==> config.mk <==
export PLATFORM = asap7
export DESIGN_NAME = sseg_scan_driver
export DESIGN_NICKNAME = d
export VERILOG_FILES = /design/src/rtl/sseg_scan_driver.sv
export SDC_FILE = /design/constraint.sdc
export NUM_CORES = 1
export LEC_CHECK = 0
export ABC_AREA = 1
export BUFFER_PORTS_ARGS = -buffer_cell BUFx2_ASAP7_75t_R
export CORE_AREA = 1 1 10.1 9.4
export CORNER = TC
export DETAILED_ROUTE_END_ITERATION = 10
export DIE_AREA = 0 0 11.1 10.4
export PLACE_DENSITY = 0.75
export SKIP_LAST_GASP = 1
export SLEW_MARGIN = 40
export SYNTH_ARGS = -nofsm -noshare
export SYNTH_HDL_FRONTEND = slang
export SYNTH_SLANG_ARGS = --single-unit
==> constraint.sdc <==
# times in ps, capacitances in fF
create_clock -name clk -period 271 [get_ports clk]
set_input_delay 13.55 -clock clk [delete_from_list [all_inputs] [get_ports clk]]
set_output_delay 13.55 -clock clk [all_outputs]
set_load 2 [all_outputs]
==> src/rtl/sseg_scan_driver.sv <==
// Multiplexed seven-segment scan driver with shadow register,
// hex decode, leading-zero blanking and display enable.
//
// Ports:
//   clk      : clock, all state updates on its rising edge
//   rst      : synchronous active-high reset
//   value    : 4*NDIG hex digits, digit 0 in value[3:0] (rightmost)
//   load     : captures value into the shadow register
//   lz_blank : blank leading zero digits (digit 0 is never blanked)
//   en       : display enable; while low, the scan freezes and outputs go dark
//   SSeg     : registered active-low segments {g,f,e,d,c,b,a}
//   an       : registered active-low digit selects
module sseg_scan_driver #(
  parameter int NDIG    = 4,
  parameter int CLK_DIV = 50000
) (
  input  logic              clk,
  input  logic              rst,
  input  logic [4*NDIG-1:0] value,
  input  logic              load,
  input  logic              lz_blank,
  input  logic              en,
  output logic [6:0]        SSeg,
  output logic [NDIG-1:0]   an
);

  localparam int PW = (CLK_DIV > 1) ? $clog2(CLK_DIV) : 1;
  localparam int IW = (NDIG > 1) ? $clog2(NDIG) : 1;

  localparam logic [PW-1:0] PCNT_MAX = PW'(CLK_DIV - 1);
  localparam logic [IW-1:0] IDX_MAX  = IW'(NDIG - 1);
  localparam logic [6:0]    SEG_OFF  = 7'b1111111;

  logic [PW-1:0]     pcnt_q, pcnt_d;
  logic [IW-1:0]     idx_q, idx_d;
  logic [4*NDIG-1:0] shadow_q, shadow_d;
  logic [6:0]        sseg_q, sseg_d;
  logic [NDIG-1:0]   an_q, an_d;

  logic       tick;
  logic       blank;
  logic [3:0] cur_dig;
  logic [6:0] cur_seg;

  // Hex to active-low segment pattern {g,f,e,d,c,b,a}.
  function automatic logic [6:0] seg_dec(input logic [3:0] d);
    logic [6:0] s;
    s = SEG_OFF;
    case (d)
      4'h0: s = 7'b1000000;
      4'h1: s = 7'b1111001;
      4'h2: s = 7'b0100100;
      4'h3: s = 7'b0110000;
      4'h4: s = 7'b0011001;
      4'h5: s = 7'b0010010;
      4'h6: s = 7'b0000010;
      4'h7: s = 7'b1111000;
      4'h8: s = 7'b0000000;
      4'h9: s = 7'b0011000;
      4'hA: s = 7'b0001000;
      4'hB: s = 7'b0000011;
      4'hC: s = 7'b0100111;
      4'hD: s = 7'b0100001;
      4'hE: s = 7'b0000100;
      4'hF: s = 7'b0001110;
      default: s = SEG_OFF;
    endcase
    return s;
  endfunction

  // Digit currently selected by the scan index.
  always_comb begin
    cur_dig = 4'd0;
    for (int j = 0; j < NDIG; j++) begin
      if (IW'(j) == idx_q) cur_dig = shadow_q[4*j +: 4];
    end
  end

  // Blank when this digit and every more significant one are zero;
  // digit 0 always shows so an all-zero value reads "0".
  always_comb begin
    blank = lz_blank && (idx_q != '0);
    for (int j = 0; j < NDIG; j++) begin
      if (j >= int'(idx_q) && shadow_q[4*j +: 4] != 4'd0) blank = 1'b0;
    end
  end

  assign cur_seg = seg_dec(cur_dig);
  assign tick    = en && (pcnt_q == PCNT_MAX);

  always_comb begin
    pcnt_d   = pcnt_q;
    idx_d    = idx_q;
    shadow_d = load ? value : shadow_q;
    sseg_d   = SEG_OFF;
    an_d     = '1;
    if (en) begin
      pcnt_d = tick ? '0 : pcnt_q + 1'b1;
      if (tick) idx_d = (idx_q == IDX_MAX) ? '0 : idx_q + 1'b1;
      an_d   = ~(NDIG'(1) << idx_q);
      sseg_d = blank ? SEG_OFF : cur_seg;
    end
  end

  always_ff @(posedge clk) begin
    if (rst) begin
      pcnt_q   <= '0;
      idx_q    <= '0;
      shadow_q <= '0;
      sseg_q   <= SEG_OFF;
      an_q     <= '1;
    end else begin
      pcnt_q   <= pcnt_d;
      idx_q    <= idx_d;
      shadow_q <= shadow_d;
      sseg_q   <= sseg_d;
      an_q     <= an_d;
    end
  end

  assign SSeg = sseg_q;
  assign an   = an_q;

endmodule

Word level (Yosys, flattened, before mapping)
Memories as Yosys holds them, arrays and structs flattened. A register that Yosys moved wholly into a read port is not among the register bits.
Cells that the tools add are included.

storage, ports and cells
  flip-flop bits (word level) = 38
  bits in read-only memories = 112
  bits of input ports = 21
  memories kept = 1
  output and inout bits = 11

memory list
  name              depth  bits a word  rd ports  clocked after memory_dff  write ports  line  source
  (name not given)  16     7            1         1                         0            49    case (d)

operators by class
  shift operators = 1
  add/sub/neg operators = 2
  reductions and logical operators = 14
  equality and inequality tests = 5
  bitwise logic cells = 2
  muxes and demuxes = 10
  $lt $le $gt $ge = 3

operator list
  kind                                                              number
  adder 16 x 1 -> 16 bit, second input constant                     1
  equality test 16 bit, second input constant                       1
  two-way mux 16 bit                                                1
  two-way mux 4 bit                                                 4
  nonzero test 4 bit                                                4
  logical AND 1 bit                                                 5
  equality test 2 bit, first input constant                         2
  greater-or-equal comparator 1 x 2 -> 1 bit, first input constant  2
  two-way mux 1 bit                                                 4
  inverter 4 bit                                                    1
  << shifter 1 x 2 -> 4 bit, first input constant                   1
  OR reduction 3 bit                                                1
  adder 2 x 1 -> 2 bit, second input constant                       1
  equality test 1 x 2 -> 1 bit, first input constant                1
  equality test 2 bit, second input constant                        1
  greater-or-equal comparator 2 bit, first input constant           1
  zero test 2 bit                                                   1
  two-way mux 2 bit                                                 1
  AND reduction 2 bit                                               1
  nonzero test 2 bit                                                1
  OR reduction 2 bit                                                1
  inverter 1 bit                                                    1

Depth between registers and ports, before layout
Gate-level depths: netlist of the first run.

  word-level depth = 7
  depth in mapped cells = 10
  gate-level depth less buffers = 9

Worst setup path before layout of the first run
Ideal clock, no wire load.

  kind = reg2reg
  start point = register idx_q[0]
  end point = register sseg_q[0], in the netlist SSeg[0]
  setup time = 20.4 ps
  cell stages (with the launch flop) = 9
  arrival = 234.2 ps
  path buffers = 1
  period minus slack after synthesis = 254.6 ps
  path slack = 16.4 ps
  cell sequence = DFFHQNx1 > BUFx12f > NAND2x2 > NOR2x1 > NOR2x1 > NAND2x2 > AO21x1 > OR2x2 > NAND2x2

between the ends
  longest elaborated chain between the ends = 7
  elaborated cells on any way between the ends = 21

ends and longest elaborated chain
  element                                                                                  line    source
  start, declared                                                                          35      logic [IW-1:0] idx_q, idx_d;
  start signal, assigned                                                                   114     idx_q <= idx_d;
  greater-or-equal comparator 1 x 2 -> 1 bit / nonzero test 2 bit (equally long branches)  84, 82
  logical AND 1 bit, on equally long branches                                              84, 82
  two-way mux 1 bit (4 in series)                                                          84      if (j >= int'(idx_q) && shadow_q[4*j +: 4] != 4'd0) blank = 1'b0;
  OR reduction 3 bit (no source line)                                                      --
  end, declared                                                                            37      logic [6:0] sseg_q, sseg_d;

Parallel ways exist; a longest one is shown, timed or not.
A chain may end at the register's enable or synchronous reset.

Final worst setup path of the first run
  start point = register idx_q[0]
  end point = register sseg_q[3], in the netlist SSeg[3]

The elaborated chain is that of the path after synthesis.

==> results of run 1 <==
## through the flow
stage	hold WS, ps	utilization	instance area [um^2]	cells
3_5_place_dp	40.79	0.5917	43.48	407
4_1_cts	0.7385	0.6480	47.62	462
5_1_grt	1.426	0.6579	48.35	470
6_report	4.161	0.6579	48.35	470
3_3_place_gp	40.54	0.5917	43.48	407
2_1_floorplan	24.21	-	39.47	311
## final timing paths
kind	start	end	slack (ps)	cells after the start
max	idx_q[0]$_SDFFE_PP0P_	SSeg[3]$_SDFF_PP1_	-1	10
min reg2reg	pcnt_q[13]$_SDFFE_PP0P_	pcnt_q[13]$_SDFFE_PP0P_	61	1
min	load	shadow_q[14]$_SDFFE_PP0P_	4	3
max reg2reg	idx_q[0]$_SDFFE_PP0P_	SSeg[3]$_SDFF_PP1_	-1	10
## registers in the layout (all words and copies together), names as in the netlist
| register | cells |
|---|---|
| an | 4 |
| shadow_q | 16 |
| idx_q | 2 |
| SSeg | 7 |
| pcnt_q | 16 |
## repair_timing
| action | CTS | global route |
|---|---|---|
| pin swaps | 1 | 12 |
| setup endpoints to repair | 1 | 4 |
| resized for setup | 0 | 1 |
| setup buffers | 3 | 8 |
| endpoints found under the hold margin | 23 | 0 |
| hold buffers | 44 | 0 |
## power by group
part / internal, uW / switching, uW / total (uW) / leakage (uW)
sequential: 203 / 6.79 / 210 / 0.00999
clock: 26.5 / 67.3 / 93.8 / 0.000614
combinational: 40.2 / 37.8 / 78.1 / 0.0320
total: 270 / 112 / 381 / 0.0426
## cell families after synthesis
family | share of synthesized area
AO/OA/AOI/OAI | 0.1563
XOR/XNOR | 0.008127
buffers and inverters | 0.09457
flip-flops | 0.3325
AND/OR/NAND/NOR | 0.4086
## area by class of cell
class	count	area share
inverters	49	0.04644
clock buffers	6	0.009047
well taps	60	0.03619
repair buffers	101	0.1656
flip-flops and latches	45	0.2714
multi-input cells	207	0.4677
clock inverters	2	0.003619
## cell usage in the layout, fill, tap and decap left out, types with 2 or more instances in the layout
master	n
AND2x2	7
AND3x1	17
AND4x1	4
AO21x1	6
AOI21x1	13
BUFx2	81
BUFx3	21
BUFx6f	4
DFFHQNx1	45
INVx1	45
INVx2	2
INVx3	2
NAND2x1	37
NAND2x2	16
NAND3x1	7
NOR2x1	29
NOR2x2	8
NOR3x1	10
NOR3x2	2
OA211x2	7
OA21x2	21
OAI21x1	10
OR2x2	2
OR3x1	4
OR4x1	5
XNOR2x2	2
## metal layers
| layer | share of wire | GRT usage |
|---|---|---|
| M3 | 0.47 | 0.1410 |
| M4 | 0.081 | 0.02336 |
| M6 | 0 | 0 |
| M7 | 0 | 0 |
| M2 | 0.42 | 0.1831 |
| M5 | 0.026 | 0.02020 |
## critical path: cells and delay by family, from the launching register on
| kind | cells | cell delay, ps |
|---|---|---|
| simple gates | 7 | 112 |
| flops | 1 | 75 |
| compound gates | 1 | 13 |
| buf+inv | 2 | 58 |
==> flow_summary.ini, run 1 <==
[run_status]
status = finished with violations
violations = setup timing

[worst_hold_path]
hp-class = in2reg

[critical_path]
crit_arrival_ps = 317
end_kind = register
path_cells = BUFx3 -> BUFx3 -> NAND2x2 -> NOR2x1 -> NOR2x1 -> NAND2x1 -> NAND2x2 -> AND2x2 -> OAI21x1 -> NAND2x2
path_max_fanout = 5
worst_path_most_repeated_cell = NAND2x2
critPathKind = reg2reg
critPathRequiredTime_ps = 315
cpPeakStageDelay_ps = 75
start_kind = register
slowest_stage = DFFHQNx1

[floorplanning]
ios = 32
die_h_um = 10.40
chipWidth_um = 11.10
start_util = 0.5371
die_area_um2 = 115.4
rows = 30
core-area_um2 = 73.48

[yosys]
synth_nets = 332
synth_area_leaders = DFFHQNx1 33%, NAND2x1 8.2%, NOR2x1 6.4%
yosysTopAreaCell = DFFHQNx1
seq_area_frac_synth = 0.3325
syn_area_per_cell_um2 = 0.1269
synth_top_area_share = 0.3325
netlist_area_um2 = 39.47
synth_commonest_cells = 45 x DFFHQNx1, 45 x INVx1, 37 x NAND2x1
synth_cells = 311
synth-seq-cells = 45
synthArstFlopShare = 0
yosys_warnings = 1
ys.flop_type = DFFHQNx1
synthDistinctLibCells = 26

[layout]
multi_input_area_um2 = 22.61
areaGrowthSynthToFinish_pct = 22.50
seqCellArea_um2 = 13.12
layout-drive-gt1-share = 0.4341
fin_nets = 430
nFillCells = 387
antenna_cells = 0

[drt]
antenna_left = 0
wl_per_cell_um = 1.451
routed-wl-m4_um = 55
dr.pass1.iters = 2
wl_m2_um = 289
routed_wl_um = 682
routed_via_density = 6.032
dr_total_vias = 2835
drc = 0
drt_iter0_markers = 61
m3_length_um = 319

[pwr]
leakagePower_uw = 0.04258
ir_worst_vdd_mv = 2.792
power_density_mw_per_mm2 = 7890
finalPower_uw = 381.5

[global_route]
grt.overflow.total = 0
grt_pass1_vias = 2600
grt_max_degree = 27
grtUsageTotal = 0.07530
grt_pass1_wl_um = 1152

[placement]
dp_slack_ps = 2.124
gp_congestion = 0.5649
portBuffers = 31
hpwl_um = 482.9

[sta]
skew_ps = 5.948
worst_pin_slew_ps = 82.42
slew_headroom = 0.7424
setup_tns_ps = -2.340
finalCritPeriodShare = 1.005
rsz0062_at_grt = true
max_freq_mhz = 3672
drv_slew = 0
period_needed_ps = 272.3
hold_viol = 0
worst_slack_ps = -1.342
setup_violations = 2

[clock_tree]
cts.clk_slew.worst_paths_ps = 45
cts_sinks = 45
h-tree-depth = 2
cts_buffer_depth = 2
cts_made_buffers = 5
root_buffer = BUFx2
insertion_delay_ps = 58
cts_tree = done

[flow_run]
maxCapViolations = 0
(Power assumes the default switching activity.)
==> run 2, diff against run 1 <==
--- a/config.mk
+++ b/config.mk
@@ -12,6 +12,8 @@
 export DETAILED_ROUTE_END_ITERATION = 10
 export DIE_AREA = 0 0 11.1 10.4
 export PLACE_DENSITY = 0.75
+export SETUP_SLACK_MARGIN = 40.0
+export SKIP_CTS_REPAIR_TIMING = 1
 export SKIP_LAST_GASP = 1
 export SLEW_MARGIN = 40
 export SYNTH_ARGS = -nofsm -noshare
==> constraint.sdc (replaced) <==
# times in ps, capacitances in fF
create_clock -name clk -period 318 [get_ports clk]
set_input_delay 15.9 -clock clk [delete_from_list [all_inputs] [get_ports clk]]
set_output_delay 15.9 -clock clk [all_outputs]
set_load 2 [all_outputs]
==> flow_summary.ini, run 2 (synthesized netlist as in run 1, its figures left out) <==
[run_status]
status = finished clean

[critical_path]
start_kind = register
critPathBufInv = 2
critPathKind = reg2reg
end_kind = register
path_max_fanout = 6
path_cells = BUFx6f -> NOR2x2 -> NAND2x2 -> NAND2x2 -> NOR2x2 -> NAND2x2 -> NAND2x2 -> INVx2 -> AOI21x1 -> NAND2x2
crit_arrival_ps = 317
cpPeakStageDelay_ps = 77
slowest_stage = DFFHQNx1
worst_path_most_repeated_cell = NAND2x2
critPathRequiredTime_ps = 361
crit_family = simple AND/OR/NAND/NOR gates

[layout]
layout_common_cells = 73 x BUFx2, 45 x DFFHQNx1, 45 x INVx1
antenna_cells = 0
fin_util = 0.6462
layout-drive-gt1-share = 0.4116
layout_commonest_cell = BUFx2
areaGrowthSynthToFinish_pct = 20.32
multi_input_area_um2 = 22.70
nFillCells = 399
fin_nets = 416
seqCellArea_um2 = 13.12

[drt]
routed_via_density = 5.991
dr.pass1.iters = 3
antenna_left = 0
dr_total_vias = 2732
drc = 0
drt_iter0_markers = 44
routed_wl_um = 673
wl_per_cell_um = 1.476

[sta]
skew_ps = 6.462
worst_pin_slew_ps = 168.6
finalCritPeriodShare = 0.8618
max_freq_mhz = 3649
drv_slew = 0
setup_violations = 0
period_needed_ps = 274.1
setup_tns_ps = 0
hold_viol = 0
rsz0062_at_grt = true
slew_headroom = 0.4731

[pwr]
ir_worst_vdd_mv = 1.856
power_density_mw_per_mm2 = 6772
leakagePower_uw = 0.04157

[clock_tree]
cts_made_buffers = 5
insertion_delay_ps = 57
cts_tree = done
cts_sinks = 45
cts.clk_slew.worst_paths_ps = 42
root_buffer = BUFx2
cts_buffer_depth = 2
h-tree-depth = 2

[floorplanning]
start_util = 0.5371
chipWidth_um = 11.10
die_h_um = 10.40
die_area_um2 = 115.4
ios = 32
rows = 30
core-area_um2 = 73.48

[global_route]
grtUsageTotal = 0.06748
grt.overflow.total = 0
grt_pass1_vias = 2242
grt_max_degree = 27
grt_pass1_wl_um = 1023

[placement]
hpwl_um = 476.6
gp_congestion = 0.5328
portBuffers = 31

[worst_hold_path]
hp-class = in2reg

[flow_run]
maxCapViolations = 0
-- run 2: report_power, final --
part / switching (uW) / internal (uW) / total [uW]
combinational: 31.4 / 31.4 / 62.8
clock: 53.6 / 26.1 / 79.8
sequential: 6.10 / 173 / 179
-- run 2: worst min-delay path, delay by kind of cell --
family,cells,cell delay (ps)
AOI/OAI and AO/OA,2,42
buffers and inverters,1,24
-- run 2: cell type report --
type / count / share of cell area
clock inverters: 1 / 0.001535
clock buffers: 7 / 0.01167
repair buffers: 86 / 0.1477
flip-flops and latches: 45 / 0.2763
inverters: 49 / 0.04790
multi-input cells: 208 / 0.4780
well taps: 60 / 0.03684
-- run 2: path summary, 6_finish.rpt --
path / start / endpoint / slack (ps) / cells past startpoint
worst max-delay path: idx_q[0]$_SDFFE_PP0P_ / SSeg[3]$_SDFF_PP1_ / 44 / 10
worst min-delay path: load / shadow_q[7]$_SDFFE_PP0P_ / 4 / 3
worst max register to register: idx_q[0]$_SDFFE_PP0P_ / SSeg[3]$_SDFF_PP1_ / 44 / 10
worst min register to register: pcnt_q[13]$_SDFFE_PP0P_ / pcnt_q[13]$_SDFFE_PP0P_ / 59 / 1
-- run 2: metrics by stage --
| stage | std cells | total power, uW | cell area, um^2 | setup WS [ps] | hold WS [ps] |
|---|---|---|---|---|---|
| after global routing | 456 | 331.1 | 47.49 | 35.30 | 1.727 |
| after detailed placement | 395 | 238.8 | 42.37 | 44.96 | 43.05 |
| after floorplan | 311 | 228.6 | 39.47 | 63.42 | 26.56 |
| final | 456 | 321.6 | 47.49 | 43.94 | 4.300 |
| after global placement | 395 | 238.4 | 42.37 | 48.46 | 42.90 |
| after CTS | 403 | 312.3 | 43.00 | 40.88 | -26.43 |
-- run 2: per-layer routing --
layer,part of all wire,vias up,wire length [um],global-route usage
M1,-,1163,-,-
M2,0.43,1468,292,0.1702
M3,0.48,84,320,0.1168
M4,0.062,17,42,0.02545
M5,0.027,0,18,0.01912
M6,0,0,0,0
M7,0,-,0,0
==> run 3, diff against run 2 <==
--- a/config.mk
+++ b/config.mk
@@ -5,13 +5,13 @@
 export SDC_FILE = /design/constraint.sdc
 export NUM_CORES = 1
 export LEC_CHECK = 0
-export ABC_AREA = 1
-export BUFFER_PORTS_ARGS = -buffer_cell BUFx2_ASAP7_75t_R
-export CORE_AREA = 1 1 10.1 9.4
+export ABC_AREA = 0
+export CORE_AREA = 1 1 9.3 8.7
 export CORNER = TC
 export DETAILED_ROUTE_END_ITERATION = 10
-export DIE_AREA = 0 0 11.1 10.4
-export PLACE_DENSITY = 0.75
+export DIE_AREA = 0 0 10.3 9.7
+export DONT_BUFFER_PORTS = 1
+export PLACE_DENSITY = 0.72
 export SETUP_SLACK_MARGIN = 40.0
 export SKIP_CTS_REPAIR_TIMING = 1
 export SKIP_LAST_GASP = 1
==> flow_summary.ini, run 3 <==
[yosys]
synth_area_leaders = DFFHQNx1 40%, OA211x2 8.4%, NAND2x1 6.3%
syn_area_per_cell_um2 = 0.1377
netlist_area_um2 = 33.18
ys.flop_type = DFFHQNx1
synthArstFlopShare = 0
yosys_warnings = 1
synth_nets = 262
yosysTopAreaCell = DFFHQNx1
synth-seq-cells = 45
seq_area_frac_synth = 0.3954
synthDistinctLibCells = 31
synth_most_common_cell = DFFHQNx1
synth_cells = 241
synth_commonest_cells = 45 x DFFHQNx1, 24 x NAND2x1, 24 x OA211x2
synth_top_area_share = 0.3954

[critical_path]
path_cells = OR4x1 -> OR5x1 -> OR4x1 -> XOR2x2 -> AND2x4
start_kind = register
cpPeakStageDelay_ps = 71
path_max_fanout = 4
crit_family = simple AND/OR/NAND/NOR gates
end_kind = register
slowest_stage = DFFHQNx1
critPathKind = reg2reg
critPathBufInv = 0
crit_arrival_ps = 328
reg2reg_slack_ps = 36
critPathRequiredTime_ps = 364
worst_path_most_repeated_cell = OR4x1

[floorplanning]
die_area_um2 = 99.91
start_util = 0.5313
rows = 28
die_h_um = 9.700
chipWidth_um = 10.30
core-area_um2 = 62.46
ios = 32

[clock_tree]
cts_sinks = 45
cts_buffer_depth = 2
root_buffer = BUFx2
h-tree-depth = 2
cts_made_buffers = 5
insertion_delay_ps = 58
cts.clk_slew.worst_paths_ps = 42
cts_tree = done

[sta]
setup_violations = 0
max_freq_mhz = 3540
drv_slew = 0
finalCritPeriodShare = 0.8882
skew_ps = 6.584
hold_viol = 0
worst_pin_slew_ps = 117.6
slew_headroom = 0.6326
setup_tns_ps = 0
rsz0062_at_grt = true
period_needed_ps = 282.4

[pwr]
power_frac_seq = 0.566
power_density_mw_per_mm2 = 7947
p_int_uw = 231.7
pwr-share-comb = 0.155
leakagePower_uw = 0.03422
p_sw_uw = 83.55
switching_share = 0.2650
finalPower_uw = 315.3
clkPwrFrac = 0.279
ir_worst_vdd_mv = 1.818

[placement]
gp_congestion = 0.5509
portBuffers = 0
place_inst = 293
postPlaceCellArea_um2 = 34.58
hpwl_um = 364.3

[drt]
routed_wl_um = 558
antenna_left = 0
drt_iter0_markers = 42
drc = 0
wl_per_cell_um = 1.554
dr_total_vias = 2356
dr.pass1.iters = 4
routed_via_density = 6.563

[global_route]
grt_pass1_vias = 1871
grt_pass1_wl_um = 812
grt_max_degree = 27
grt.overflow.total = 0
grtUsageTotal = 0.06133

[layout]
multi_input_area_um2 = 18.23
areaGrowthSynthToFinish_pct = 19.55
layout-drive-gt1-share = 0.4653
layout_common_cells = 59 x BUFx2, 44 x DFFHQNx1, 24 x NAND2x1, 24 x OA211x2, 20 x INVx1
layout_commonest_cell = BUFx2
layoutNonFillerInstCount = 359
fin_area_um2 = 39.67
antenna_cells = 0
seqCellArea_um2 = 13.14
nFillCells = 301
fin_nets = 323

[worst_hold_path]
hp-class = in2reg

[flow_run]
maxCapViolations = 0

[run_status]
status = finished clean
==> run 3: cell types whose count changed in the layout (fill, tap and decap cells not counted), moves of 14 or more <==
cell / delta
NOR2x1: -27
INVx1: -25
OA21x2: -18
OA211x2: +17
NAND2x2: -16
BUFx2: -14
NAND2x1: -14
==> run 3: layer usage <==
metal | GRT usage | vias up | routed length [um]
M6 | 0 | 0 | 0
M3 | 0.1004 | 97 | 256
M7 | 0 | - | 0
M5 | 0.02192 | 0 | 21
M2 | 0.1506 | 1256 | 238
M1 | - | 984 | -
M4 | 0.03053 | 19 | 43
==> run 3: final timing paths <==
| path | start | cells past startpoint | endpoint |
|---|---|---|---|
| worst max-delay path | pcnt_q[6]$_SDFFE_PP0P_ | 5 | pcnt_q[13]$_SDFFE_PP0P_ |
| worst min-delay path | lz_blank | 4 | SSeg[5]$_SDFF_PP1_ |
| worst max register to register | pcnt_q[6]$_SDFFE_PP0P_ | 5 | pcnt_q[13]$_SDFFE_PP0P_ |
| worst min register to register | pcnt_q[3]$_SDFFE_PP0P_ | 2 | pcnt_q[3]$_SDFFE_PP0P_ |
==> run 3: kinds of logic (layout without fill, tap and decap cells) <==
group           after synthesis  count (layout)  synth area share
compound gates               63              63            0.2548
xor+xnor                      8               8           0.03866
buf+inv                      33              95           0.05536
flops                        45              45            0.3954
simple gates                 92              92            0.2557
==> run 3: worst min-delay path, cell delays in order <==
cell and delay, ps:
AND5x1 21, OA21x2 18, AOI21x1 15, OAI21x1 9
==> run 3: through the flow <==
| stage | worst slack (ps) | utilization | hold slack [ps] |
|---|---|---|---|
| finish | 35.55 | 0.6352 | 2.674 |
| global route | 28.04 | 0.6352 | 0.6395 |
| CTS | 31.88 | 0.5651 | -34.48 |
| detailed placement | 39.56 | 0.5537 | 35.24 |
| global placement | 43.90 | 0.5537 | 35.13 |
| floorplan | 35.37 | - | 35.04 |
==> run 3: cell type report <==
| cell class | count | area share |
|---|---|---|
| Clock inverter | 2 | 0.003675 |
| Clock buffer | 6 | 0.01433 |
| Inverter | 22 | 0.02536 |
| Sequential cell | 45 | 0.3311 |
| Multi-Input combinational cell | 163 | 0.4594 |
| Timing Repair Buffer | 65 | 0.1250 |
| Tap cell | 56 | 0.04116 |
==> run 3: power groups by stage <==
stage / clock network [uW] / registers, uW / logic (uW)
finish: 88.0 / 178 / 48.8
global route: 93.7 / 179 / 51.1
CTS: 88.5 / 178 / 36.4
detailed placement: 0 / 186 / 36.4
global placement: 0 / 186 / 36.2
floorplan: 0 / 185 / 34.1
